<file path="src/rtl/vote_sampler_pkg.sv">
// Shared definitions for the vote front-end and the downstream majority stage.
package vote_sampler_pkg;

    localparam int unsigned NUM_VOTERS = 3;

    typedef enum logic [1:0] {
        IDLE    = 2'd0,
        COLLECT = 2'd1,
        DONE    = 2'd2
    } state_t;

endpackage

</file>
<file path="src/rtl/vote_sampler_input_debounce.sv">
// One voter input: 2-FF synchroniser, counted debounce, and a press pulse on an accepted rise.
module input_debounce #(
    parameter int unsigned DEBOUNCE_CYCLES = 4
) (
    input  logic clk,
    input  logic rst,
    input  logic raw,
    output logic press
);

    localparam int unsigned CW = $clog2(DEBOUNCE_CYCLES + 1);

    logic          sync1;
    logic          sync2;
    logic          stable;
    logic [CW-1:0] cnt;

    // Counter reaching DEBOUNCE_CYCLES is detected one step early so the
    // level change lands on the cycle the count would hit the threshold.
    always_ff @(posedge clk or posedge rst) begin
        if (rst) begin
            sync1  <= 1'b0;
            sync2  <= 1'b0;
            stable <= 1'b0;
            cnt    <= '0;
            press  <= 1'b0;
        end else begin
            sync1 <= raw;
            sync2 <= sync1;
            press <= 1'b0;
            if (sync2 == stable) begin
                cnt <= '0;
            end else if (cnt == CW'(DEBOUNCE_CYCLES - 1)) begin
                stable <= sync2;
                cnt    <= '0;
                press  <= sync2;
            end else begin
                cnt <= cnt + 1'b1;
            end
        end
    end

endmodule

</file>
<file path="src/rtl/vote_sampler.sv">
// Timed vote window: collects debounced first presses per voter and hands the
// vote vector to the majority stage over a valid/ready handshake.
module vote_sampler
    import vote_sampler_pkg::*;
#(
    parameter int unsigned DEBOUNCE_CYCLES = 4,
    parameter int unsigned WINDOW_CYCLES   = 1000
) (
    input  logic                  clk,
    input  logic                  rst,
    input  logic                  start,
    input  logic [NUM_VOTERS-1:0] vote_raw,
    output logic [NUM_VOTERS-1:0] votes,
    output logic                  votes_valid,
    input  logic                  votes_ready,
    output logic                  busy,
    output logic [NUM_VOTERS-1:0] cast_mask
);

    localparam int unsigned WW = $clog2(WINDOW_CYCLES);

    state_t                  state;
    state_t                  state_next;
    logic [NUM_VOTERS-1:0]   press;
    logic [NUM_VOTERS-1:0]   mask_next;
    logic [WW-1:0]           wcnt;
    logic                    window_end;
    logic                    collect_exit;

    for (genvar i = 0; i < NUM_VOTERS; i++) begin : g_voter
        input_debounce #(
            .DEBOUNCE_CYCLES(DEBOUNCE_CYCLES)
        ) u_debounce (
            .clk  (clk),
            .rst  (rst),
            .raw  (vote_raw[i]),
            .press(press[i])
        );
    end

    always_comb begin
        mask_next    = cast_mask | press;
        window_end   = (wcnt == WW'(WINDOW_CYCLES - 1));
        collect_exit = window_end || (&mask_next);
        state_next   = state;
        case (state)
            IDLE:    if (start)        state_next = COLLECT;
            COLLECT: if (collect_exit) state_next = DONE;
            DONE:    if (votes_ready)  state_next = IDLE;
            default:                   state_next = IDLE;
        endcase
    end

    // busy/votes_valid are flopped from the next state so they stay pure register outputs.
    always_ff @(posedge clk or posedge rst) begin
        if (rst) begin
            state       <= IDLE;
            busy        <= 1'b0;
            votes_valid <= 1'b0;
        end else begin
            state       <= state_next;
            busy        <= (state_next != IDLE);
            votes_valid <= (state_next == DONE);
        end
    end

    always_ff @(posedge clk or posedge rst) begin
        if (rst) begin
            votes     <= '0;
            cast_mask <= '0;
            wcnt      <= '0;
        end else begin
            case (state)
                IDLE: begin
                    if (start) begin
                        votes     <= '0;
                        cast_mask <= '0;
                        wcnt      <= '0;
                    end
                end
                COLLECT: begin
                    votes     <= votes | (press & ~cast_mask);
                    cast_mask <= mask_next;
                    if (!collect_exit) wcnt <= wcnt + 1'b1;
                end
                default: ;
            endcase
        end
    end

endmodule
</file>
<file path="config.mk">
export PLATFORM = asap7
export DESIGN_NAME = vote_sampler
export DESIGN_NICKNAME = d
export VERILOG_FILES = /design/src/rtl/vote_sampler_pkg.sv /design/src/rtl/vote_sampler_input_debounce.sv /design/src/rtl/vote_sampler.sv
export SDC_FILE = /design/constraint.sdc
export NUM_CORES = 1
export LEC_CHECK = 0
export BUFFER_PORTS_ARGS = -buffer_cell BUFx2_ASAP7_75t_R
export CELL_PAD_IN_SITES_DETAIL_PLACEMENT = 1
export CELL_PAD_IN_SITES_GLOBAL_PLACEMENT = 1
export CORE_MARGIN = 1
export CORE_UTILIZATION = 44
export CORNER = BC
export CTS_BUF_LIST = BUFx4_ASAP7_75t_R BUFx8_ASAP7_75t_R
export CTS_CLUSTER_SIZE = 14
export DETAILED_ROUTE_END_ITERATION = 6
export PLACE_DENSITY_LB_ADDON = 0.2
export SETUP_SLACK_MARGIN = 10.0
export SYNTH_ARGS = -nofsm -noshare
export SYNTH_HDL_FRONTEND = slang
export SYNTH_HIERARCHICAL = 1
export SYNTH_MINIMUM_KEEP_SIZE = 0
export SYNTH_SLANG_ARGS = --single-unit
</file>
<file path="constraint.sdc">
# times in ps, capacitances in fF
create_clock -name clk -period 367 [get_ports clk]
set_input_delay 36.7 -clock clk [delete_from_list [all_inputs] [get_ports clk]]
set_output_delay 36.7 -clock clk [all_outputs]
set_load 1 [all_outputs]
</file>
Word-level counts from Yosys, hierarchy flattened:

Index checks and enable logic that the tools add are counted.

* flip-flop bits (word level): 41
* bits of input ports: 7
* output and inout bits: 8
* logic and storage cells: 76

* $add $sub $neg: 4
* equality and inequality tests: 12
* muxes and demuxes: 22
* bitwise logic cells: 7
* reduce and logical (&&, ||, !) cells: 10

Operator list (number)
* $mux 3: 7
* $mux 10: 2
* $pmux 10 s2: 1
* $pmux 3 s2: 2
* $add 10x1->10 const B: 1
* $eq 10x10->1 const B: 1
* $add 3x1->3 const B: 3
* $eq 3x2->1 const B: 3
* $reduce_and 2->1: 4
* $mux 1: 6
* $mux 2: 3
* $or 3x3->3: 2
* $pmux 2 s3: 1
* $reduce_and 3->1: 2
* $eq 2x2->1 const B: 2
* $ne 2x2->1 const B: 2
* $reduce_bool 2->1: 2
* $and 3x3->3: 1
* $eq 1x1->1: 3
* $not 1->1: 3
* $not 3->3: 1
* $eq 2x1->1 const B: 1
* $logic_not 2->1: 1
* $logic_or 1x1->1: 1

Depth between registers and ports, before layout:

Gate-level depths: netlist (run 1).

* depth after elaboration: 6
* gate-level depth with buffers: 8
* mapped depth without buffers: 6

Modules after synthesis:

Netlist (run 1), hierarchy kept.

By module, submodules not included
* vote_sampler: times used 1, cells an instance 103, area an instance 14.930 um^2, sequential area each 7.203 um^2
* input_debounce: times used 3, cells an instance 23, area an instance 4.024 um^2, sequential area each 2.654 um^2

Worst setup path after synthesis (run 1):

OpenSTA, ideal clock, no wires.

* path kind: register -> register
* from: register state[0]
* to: register wcnt[5]
* setup time: 5.9 ps
* data arrival time: 179.6 ps
* data required time: 361.1 ps
* path slack: 181.4 ps
* stages on the path, launching flop included: 8
* path buffers: 2
* period minus slack after synthesis: 185.6 ps
* path through: DFFASRHQNx1 -> INVx2 -> AND5x1 -> AO221x1 -> BUFx6f -> BUFx12f -> OAI21x1 -> OA211x2

* cells in the longest elaborated chain, start to end: 3
* elaborated cells between the ends (all ways): 7
* those cells by class: eq/ne: 3; mux: 1; reduce/logical: 3

Ends and longest elaborated chain
* start, declared: line vote_sampler.sv:22 `state_t state;`
* start signal, assigned: line vote_sampler.sv:61 `state <= state_next;`
* $eq 2x1->1 / $logic_not 2->1 (equally long branches): line vote_sampler.sv:73 `case (state)`
* $ne 2x2->1 (no line) / $reduce_bool 2->1 (equally long branches)
* $reduce_and 3->1 (no line)
* end signal, assigned: line vote_sampler.sv:84 `if (!collect_exit) wcnt <= wcnt + 1'b1;`
* end, declared: line vote_sampler.sv:26 `logic [WW-1:0] wcnt;`

Several ways; a longest one is shown, not always the timed one.
A chain may end at the register's enable or synchronous reset.

Worst setup path after layout (run 1):

* from: register wcnt[0]
* to: register wcnt[9]

* cells in the longest elaborated chain, start to end: 4
* elaborated cells between the ends (all ways): 7
* those cells by class: add/sub: 1; eq/ne: 2; mux: 2; reduce/logical: 2

Ends and longest elaborated chain
* branches (longest 4 deep; another with $add 10x1->10)

Parallel ways; which one is timed is not known. The select of a mux whose other input is x is not followed.

==> out/results.md, run 1 <==
| Item | Value |
|---|---|
| Filler cells | 408 |
| Cell Area, Synth | 27.0 um2 |
| Final routed wire length divided by cell count | 1.46 um |
| Synthesis Warnings | 35 |
| Most frequent cell after synthesis | DFFASRHQNx1 |
| Detail Route Antenna Nets | 0 |
| I/O pin count | 15 |
| Post-route clock skew | 2.78 ps |
| M2 track utilization from global routing | 0.115 |
| Max-cap check violation count | 0 |
| Initial core utilization | 0.459 |
| Via count of the first global-routing pass | 1,633 |
| Delay-heaviest family, CP | compound AO/OA/AOI/OAI gates |
| Worst path required time | 396 ps |
| Largest fanout on the critical path | 18 |
| Worst setup slack after layout | 135 ps |
| Max Freq | 4.32 GHz |
| Number of buffers between clock root and the deepest sink | 2 |
| Final period utilization | 0.631 |
| RSZ-0062 raised after global routing | no |
| Worst hold path class | primary input to asynchronous set/reset pin |
| Setup TNS | 0 ps |
| Buffers on Ports | 14 |
| Data arrival time of the critical path | 261 ps |
| Largest stage delay on the critical path | 70 ps |
| Cell variety after synth | 31 |
| Clock Latency Late Sink | 42 ps |
| Buf/Inv on CP | 0 |
| Total area of multi-input combinational cells | 9.42 um2 |
| Total CTS buffers | 5 |
| Post-CTS setup buffers | 0 |
| Ranking of synthesized cells by area | DFFASRHQNx1, INVx1, AND2x2 |
| Worst IR Drop VDD | 3.20 mV |
| Power per Cell Area | 17,500 nW/um2 |
| Most frequent cells after synthesis | DFFASRHQNx1, INVx1, AND2x2 |
| Number of standard cells after synthesis | 172 |
| TritonCTS clock tree | built |
| Critical path class | flop to flop |
| CTS root buffer | BUFx4 |
| Post-DR vias/cell | 5.44 |
| Share of async-settable or async-resettable flops after synthesis | 1.00 |
| Die outline width | 9.83 um |
| Die outline height | 9.83 um |
| Run status | finished clean |
| Portion of the post-synthesis area used by sequential elements | 0.562 |
| Finish-stage setup viols | 0 |
| Capturing element type of the critical path | flop |
| Crit path time final | 232 ps |
| Number of flip-flops and latches in the synthesized netlist | 40 |
| Total number of vias | 1,539 |
| Signed area change from the synthesized netlist to the final layout | 16.3% |
| Net count, final | 234 |
| Hold bufs inserted after CTS | 3 |
| Leakage component of the power | 0.0138 uW |
| Register cell area after layout | 15.2 um2 |
| Worst slew margin | 0.623 |
| Post-DP HPWL | 322 um |
| PostCTS Resize Cnt | 0 |
| Core area | 58.8 um2 |
| Area leader, netlist | DFFASRHQNx1 |
| Slowest stage cell, crit path | AO221x1 |
| GRT overflow | 0 |
| First-pass detailed-route iteration total | 4 |
| Weighted congestion reported at the end of routability-driven placement | 0.541 |
| Drt total wl | 414 um |
| Global-route wire length before repair | 724 um |
| Startpoint types | flop |
| DR iter-0 viols | 22 |
| Share of post-route cells with drive strength above 1 | 0.282 |
| Count of unresolved DRC violations after routing | 0 |
| Synthesized area divided by synthesized cell count | 0.157 um2 |
| Full die area | 96.7 um2 |
| Global-route track usage on M4 | 0.0233 |
| Transition time at the pin with the least slew margin | 121 ps |
| H-tree depth | 2 |
| Number of antenna cells inserted | 0 |
| Fraction of post-synthesis cell area in the top cell type by area | 0.562 |
| Gr usage total | 0.0582 |
| Post-place setup slack | 137 ps |
| Top FF cell, synth | DFFASRHQNx1 |
| Global Route M3 Usage | 0.124 |
| Number of pins with negative max-slew slack in the final report | 0 |
| Cells along the critical path | OR3x2 > NOR2x1 > AO221x1 > OA211x2 > AO21x2 |
| Clock tree sinks | 40 |
| Number of endpoints with negative hold slack in the final report | 0 |
| Worst-path clk slew | 18 ps |
| Total number of placement rows | 28 |
| Grt peak-use layer | M3 |
| Maximum number of pins on one net before global-route repair | 20 |
[sequential cells by signal, indices dropped and copies added (netlist names)]
| signal | count |
|---|---|
| busy | 1 |
| state | 2 |
| g_voter.u_debounce/cnt | 9 |
| wcnt | 10 |
| g_voter.u_debounce/stable | 3 |
| g_voter.u_debounce/press | 3 |
| cast_mask | 3 |
| g_voter.u_debounce/sync1 | 3 |
| votes | 3 |
| g_voter.u_debounce/sync2 | 3 |
[logic make-up after synthesis]
family / Yosys count / share of synthesized area
flip-flops: 40 / 0.562
other: 4 / 0.00648
buffers and inverters: 38 / 0.0832
AO/OA/AOI/OAI: 38 / 0.156
AND/OR/NAND/NOR: 46 / 0.157
XOR/XNOR: 6 / 0.0356
[final timing paths]
kind	cells after the start	to	slack (ps)	start
max	5	wcnt[9]	135	wcnt[0]
max reg2reg	5	wcnt[9]	135	wcnt[0]
min reg2reg	1	g_voter[2].u_debounce/sync2	31	g_voter[2].u_debounce/sync1
min in group clk	2	g_voter[0].u_debounce/sync1	4	vote_raw[0]
min	2	g_voter[0].u_debounce/stable	4	rst
max in group asynchronous	2	wcnt[6]	322	rst
[per-stage QoR]
stage | cell area (um2) | std cells | total power, uW | util | hold WS, ps
after floorplan | 28.6 | 208 | 444 | - | 26.7
after global placement | 30.5 | 273 | 457 | 0.519 | 31.1
after detailed placement | 30.5 | 273 | 464 | 0.519 | 32.1
after CTS | 31.4 | 283 | 553 | 0.534 | 3.31
after global routing | 31.4 | 283 | 571 | 0.534 | 0.967
final | 31.4 | 283 | 549 | 0.534 | 3.64
[layout make-up]
class                           count  area share
Clock inverter                      2     0.00464
Tap cell                           56      0.0520
Tie cell                           40      0.0557
Clock buffer                        5      0.0163
Multi-Input combinational cell     90       0.300
Inverter                           33      0.0488
Sequential cell                    40       0.483
Timing Repair Buffer               17      0.0395
[layout by cell type, fill, tap and decap left out, drive strengths merged]
cell	n
OA21	5
NOR2	6
OA211	8
AND5	1
AO22	1
OR2	1
DFFASRHQN	40
AO21	9
OA22	1
OAI21	6
XOR2	6
AND4	5
AO221	2
TIEHI	40
AOI21	6
OR4	4
AND3	7
NAND2	4
BUF	22
AND2	11
OR3	7
INV	35
[report_power, final]
part | leakage (uW) | internal [uW] | switching [uW]
sequential | 0.00444 | 202 | 46.8
clock | 0.000478 | 35.4 | 54.2
combinational | 0.00885 | 112 | 98.8
[metal layers]
metal,part of all wire,routed length (um),vias to the layer above
M7,0,0,-
M2,0.40,164,849
M6,0,0,0
M4,0.053,22,12
M3,0.52,216,49
M1,-,-,629
M5,0.027,11,0
[worst reg2reg max path, delay by kind of cell (launching register included)]
family | cells | stage delay [ps]
AOI/OAI and AO/OA | 3 | 119
and+or+nand+nor | 2 | 47
DFF | 1 | 53
Note: power is estimated with default switching activity, not from simulation.
==> inputs of run 2 (changes only) <==
==> constraint.sdc (replaced) <==
# times in ps, capacitances in fF
create_clock -name clk -period 230 [get_ports clk]
set_input_delay 23 -clock clk [delete_from_list [all_inputs] [get_ports clk]]
set_output_delay 23 -clock clk [all_outputs]
set_load 1 [all_outputs]
==> run 2 against run 1 <==
Clock power grew 76%. Sequential share of layout area shrank 1.3 points. Routed wire length grew 8.0%. Via count grew 10%. Core utilization grew 1.5 points. Maximum frequency grew 13%. Register-to-register slack lost 110 ps. Final area grew 2.8%. First-iteration DRC count shrank 59%. Total power grew 65%. Clock-buffer cell count is the same.
==> out/results.md, run 2 (synthesis gave the netlist of run 1 again) <==
| Item | Value |
|---|---|
| Capturing element type of the critical path | flop |
| Number of pins with negative max-slew slack in the final report | 0 |
| Detail Route Antenna Nets | 0 |
| First-pass detailed-route iteration total | 2 |
| Transition time at the pin with the least slew margin | 120 ps |
| Register bank with the most flops | wcnt |
| Internal cell power | 571 uW |
| Wire length on M2 | 166 um |
| Full die area | 96.7 um2 |
| Final period utilization | 0.894 |
| I/O pin count | 15 |
| Register-to-Register Path Depth | 6 |
| Critical path class | flop to flop |
| Setup TNS | 0 ps |
| Clock share of power | 0.175 |
| Slowest stage cell, crit path | DFFASRHQNx1 |
| Count of unresolved DRC violations after routing | 0 |
| Via count of the first global-routing pass | 1,678 |
| Endpoint with the worst hold slack | state[1] |
| Final cell area excluding filler cells | 32.3 um2 |
| Total number of vias | 1,700 |
| Number of cells traversed by the worst hold path | 3 |
| Total number of placement rows | 28 |
| Startpoint types | flop |
| Global-route wire length before repair | 736 um |
| Worst slew margin | 0.624 |
| Crit path time final | 206 ps |
| Buf/Inv on CP | 2 |
| Placed instance count | 276 |
| Post-DP HPWL | 344 um |
| Power per Cell Area | 28,000 nW/um2 |
| Net load switching power | 334 uW |
| Worst-path clk slew | 19 ps |
| Post-layout instance count excluding filler cells | 293 |
| Data arrival time of the critical path | 245 ps |
| Post-layout utilization of the core | 0.549 |
| RSZ-0062 raised after global routing | no |
| Register-to-Register Setup Slack | 24 ps |
| Finish-stage setup viols | 0 |
| Worst flop-to-flop path startpoint | state[0] |
| Routed length on M3 | 250 um |
| Number of flip-flops under the largest register name | 10 |
| Filler cells | 410 |
| Post-DR vias/cell | 5.80 |
| Max-cap check violation count | 0 |
| Cells along the critical path | INVx2 > AND5x1 > AO221x1 > BUFx6f > OAI21x1 > OA211x2 |
| Maximum number of pins on one net before global-route repair | 20 |
| Buffers on Ports | 14 |
| Largest stage delay on the critical path | 52 ps |
| Register cell area after layout | 15.2 um2 |
| Worst path required time | 269 ps |
| H-tree depth | 2 |
| Clock tree sinks | 40 |
| Largest fanout on the critical path | 13 |
| Drt total wl | 447 um |
| Delay-heaviest family, CP | compound AO/OA/AOI/OAI gates |
| Max Freq | 4.86 GHz |
| Startpoint of the tightest hold check path | votes_ready |
| Biggest regs | wcnt: 10 flops, g_voter.u_debounce/cnt: 9 flops |
| Post-route clock skew | 3.33 ps |
| Worst hold path class | primary input to flop |
| GRT overflow | 0 |
| Worst IR Drop VDD | 5.54 mV |
| Number of buffers between clock root and the deepest sink | 2 |
| Clock Latency Late Sink | 43 ps |
| Core area | 58.8 um2 |
| Register share of total power | 0.432 |
| PostCTS Resize Cnt | 0 |
| Total area of multi-input combinational cells | 9.42 um2 |
| Total CTS buffers | 5 |
| Sw Share | 0.369 |
| Initial core utilization | 0.459 |
| Final routed wire length divided by cell count | 1.53 um |
| Number of endpoints with negative hold slack in the final report | 0 |
| Most used cells in the layout excluding fill and tap cells | DFFASRHQNx1, TIEHIx1, INVx1 |
| Weighted congestion reported at the end of routability-driven placement | 0.532 |
| CTS root buffer | BUFx4 |
| Combinational share of power | 0.393 |
| Number of antenna cells inserted | 0 |
| Run status | finished clean |
| Signed area change from the synthesized netlist to the final layout | 19.5% |
| Placed cell areas | 30.8 um2 |
| End of the worst register-to-register path | wcnt[8] |
| Share of post-route cells with drive strength above 1 | 0.312 |
| DR iter-0 viols | 9 |
| Die outline width | 9.83 um |
| Die outline height | 9.83 um |
| Net count, final | 243 |
| Highest metal layer used by the detailed router | M5 |
| Detailed-routed wire length on M4 | 20 um |
| Leakage component of the power | 0.0146 uW |
| TritonCTS clock tree | built |
| Gr usage total | 0.0584 |
-- run 2: final cells by class --
type,instances,area share
sequential,40,0.470
multi-input combinational,90,0.292
timing repair buffer,26,0.0619
tie,40,0.0542
tap,56,0.0506
inverter,33,0.0474
clock buffer,5,0.0158
clock inverter,3,0.00858
-- run 2: power by group through the flow --
| stage | combinational (uW) | clock (uW) | sequential (uW) |
|---|---|---|---|
| finish | 356 | 158 | 391 |
| floorplan | 319 | 0 | 389 |
| detailed placement | 352 | 0 | 399 |
| global route | 373 | 167 | 396 |
| CTS | 357 | 162 | 392 |
| global placement | 344 | 0 | 395 |
-- run 2: metrics by stage --
step	power, uW	hold WS, ps	worst slack (ps)
after global routing	937	0.220	18.5
after global placement	740	24.1	33.1
final	905	0.777	24.4
after detailed placement	751	24.1	28.3
after CTS	911	0.00995	24.8
after floorplan	709	13.0	44.4
-- run 2: layer usage --
metal,global-route usage,vias to the layer above
M7,0,-
M4,0.0225,10
M1,-,648
M2,0.113,998
M5,0.0195,0
M6,0,0
M3,0.128,44
-- run 2: worst reg2reg max path, stage delays in order, from the launching register on --
cell	delay, ps
DFFASRHQNx1	52
INVx2	19
AND5x1	31
AO221x1	39
BUFx6f	25
OAI21x1	11
OA211x2	26
-- run 2: worst max path at each step --
stage | slack, ps | startpoint | cells past startpoint | to
final | 24 | state[0] | 6 | wcnt[8]
after floorplan | 44 | state[0] | 7 | wcnt[5]
after detailed placement | 28 | wcnt[0] | 6 | wcnt[6]
after CTS | 25 | state[0] | 6 | wcnt[2]
after global routing | 18 | state[0] | 6 | wcnt[2]
after global placement | 33 | wcnt[0] | 6 | wcnt[5]
-- run 2: repair_timing --
| action | CTS | global route |
|---|---|---|
| hold endpoints to repair | 24 | 2 |
| setup buffers | 0 | 0 |
| hold buffers | 7 | 2 |
==> inputs of run 3 (changes only) <==
--- a/config.mk
+++ b/config.mk
@@ -8,6 +8,7 @@
 export BUFFER_PORTS_ARGS = -buffer_cell BUFx2_ASAP7_75t_R
 export CELL_PAD_IN_SITES_DETAIL_PLACEMENT = 1
 export CELL_PAD_IN_SITES_GLOBAL_PLACEMENT = 1
+export CORE_ASPECT_RATIO = 1.2
 export CORE_MARGIN = 1
 export CORE_UTILIZATION = 44
 export CORNER = BC
==> run 3 against run 2 <==
Combinational power is 1% higher. Final area increased by 0.86%. Clock skew shrank 0.50 ps. Hold slack better by 1.0 ps. Final cell count increased by 2.4%. Sequential share of layout area is 0.40 points lower. Worst setup slack better by 0.98 ps. Global-route usage increased by 0.37 points. Sequential power is essentially flat. Die area rose by 0.14%. Core utilization increased by 0.076 points. Critical path type unchanged. Largest cell class unchanged.
==> out/results.md, run 3 (synthesis gave the netlist of run 1 again) <==
| Item | Value |
|---|---|
| Run status | finished clean |
| Post-DP HPWL | 348 um |
| Initial core utilization | 0.456 |
| Number of pins with negative max-slew slack in the final report | 0 |
| Leakage component of the power | 0.0147 uW |
| Buf/Inv on CP | 1 |
| Startpoint types | flop |
| Worst-path clk slew | 19 ps |
| Number of flip-flops under the largest register name | 10 |
| Worst hold path class | primary input to asynchronous set/reset pin |
| Delay-heaviest family, CP | compound AO/OA/AOI/OAI gates |
| Total number of placement rows | 31 |
| Post-CTS setup buffers | 0 |
| Number of endpoints with negative hold slack in the final report | 0 |
| Largest fanout on the critical path | 18 |
| Number of buffers between clock root and the deepest sink | 2 |
| Post-layout utilization of the core | 0.550 |
| DR iter-0 viols | 25 |
| Hold bufs inserted after CTS | 8 |
| Post-route clock skew | 2.83 ps |
| Register bank with the most flops | wcnt |
| Cells along the critical path | OR3x2 > NOR2x1 > AO221x1 > BUFx3 > OA211x2 > AO21x2 |
| Finish-stage setup viols | 0 |
| H-tree depth | 2 |
| Post-place setup slack | 28.3 ps |
| Critical path class | flop to flop |
| Transition time at the pin with the least slew margin | 123 ps |
| Clock Latency Late Sink | 42 ps |
| Post-DR vias/cell | 5.55 |
| Worst slew margin | 0.617 |
| First-pass detailed-route iteration total | 2 |
| Count of unresolved DRC violations after routing | 0 |
| Share of post-route cells with drive strength above 1 | 0.315 |
| Largest stage delay on the critical path | 54 ps |
| Final routed wire length divided by cell count | 1.50 um |
| Biggest regs | wcnt: 10 flops, g_voter.u_debounce/cnt: 9 flops |
| Capturing element type of the critical path | flop |
| PostCTS Resize Cnt | 0 |
| Max Freq | 4.89 GHz |
| Full die area | 96.8 um2 |
| Worst setup slack after layout | 25.4 ps |
| I/O pin count | 15 |
| Setup TNS | 0 ps |
| Worst IR Drop VDD | 4.14 mV |
| Data arrival time of the critical path | 233 ps |
| TritonCTS clock tree | built |
| Core area | 59.2 um2 |
| Max-cap check violation count | 0 |
| Global-route wire length before repair | 780 um |
| RSZ-0062 raised after global routing | no |
| Die outline width | 9.15 um |
| Net count, final | 244 |
| Crit path time final | 205 ps |
| Drt total wl | 450 um |
| Gr usage total | 0.0621 |
| Maximum number of pins on one net before global-route repair | 20 |
| Worst hold slack after final layout | 1.79 ps |
| Final period utilization | 0.890 |
| Buffers on Ports | 14 |
| Weighted congestion reported at the end of routability-driven placement | 0.507 |
| Detail Route Antenna Nets | 0 |
| Clock tree sinks | 40 |
| Via count of the first global-routing pass | 1,710 |
| Die outline height | 10.6 um |
| Total CTS buffers | 5 |
| Slowest stage cell, crit path | DFFASRHQNx1 |
| Number of antenna cells inserted | 0 |
| GRT overflow | 0 |
| Most used cells in the layout excluding fill and tap cells | DFFASRHQNx1, TIEHIx1, INVx1 |
| Worst path required time | 259 ps |
| Total number of vias | 1,666 |
| Power per Cell Area | 28,100 nW/um2 |
| Signed area change from the synthesized netlist to the final layout | 20.6% |
| CTS root buffer | BUFx4 |
==> run 3: cell types whose count changed in the layout (fill, tap and decap cells not counted) <==
cell,delta
BUFx6f,-1
BUFx8,+1
BUFx3,+2
INVx5,-1
==> run 3: where the power goes <==
group          leakage [uW]  switching (uW)  total (uW)  internal [uW]
Sequential          0.00444            67.6         389            321
Combinational       0.00956             171         360            189
Clock              0.000663            89.9         167           77.5
==> run 3: final cells by class <==
| type | instances | area [um2] |
|---|---|---|
| fill | 431 | 26.7 |
| multi-input combinational | 90 | 9.42 |
| tap | 62 | 1.81 |
| clock inverter | 2 | 0.175 |
| tie | 40 | 1.75 |
| inverter | 33 | 1.53 |
| sequential | 40 | 15.2 |
| clock buffer | 6 | 0.685 |
| timing repair buffer | 27 | 2.03 |
==> run 3: path summary, 6_finish.rpt <==
check | to | slack [ps] | depth (start not counted) | startpoint
worst max-delay path | wcnt[9] | 25 | 6 | wcnt[0]
worst min-delay path | g_voter[2].u_debounce/sync1 | 2 | 3 | rst
worst max register to register | wcnt[9] | 25 | 6 | wcnt[0]
worst min register to register | g_voter[2].u_debounce/sync2 | 31 | 1 | g_voter[2].u_debounce/sync1
max in group asynchronous | wcnt[8] | 183 | 3 | rst
min in group clk | g_voter[1].u_debounce/sync1 | 2 | 3 | vote_raw[1]
==> run 3: routing by layer <==
layer  global-route usage  wire (um)  up-vias
M1                      -          -      650
M2                  0.126        164      951
M3                  0.139        252       54
M7                      0          0        -
M4                 0.0187         26       11
M6                      0          0        0
M5                 0.0159          7        0
==> run 3: per-stage QoR <==
| stage | cells | area (um2) | power [uW] |
|---|---|---|---|
| 6_report | 300 | 32.6 | 916 |
| 5_1_grt | 300 | 32.6 | 951 |
| 4_1_cts | 299 | 32.5 | 921 |
| 3_5_place_dp | 283 | 31.0 | 753 |
| 3_3_place_gp | 283 | 31.0 | 739 |
| 2_1_floorplan | 208 | 28.6 | 709 |
==> run 3: worst reg2reg max path: cells and delay by family, from the launching register on <==
kind / cells / stage delay [ps]
simple gates: 2 / 48
buf+inv: 1 / 27
compound gates: 3 / 63
flops: 1 / 53
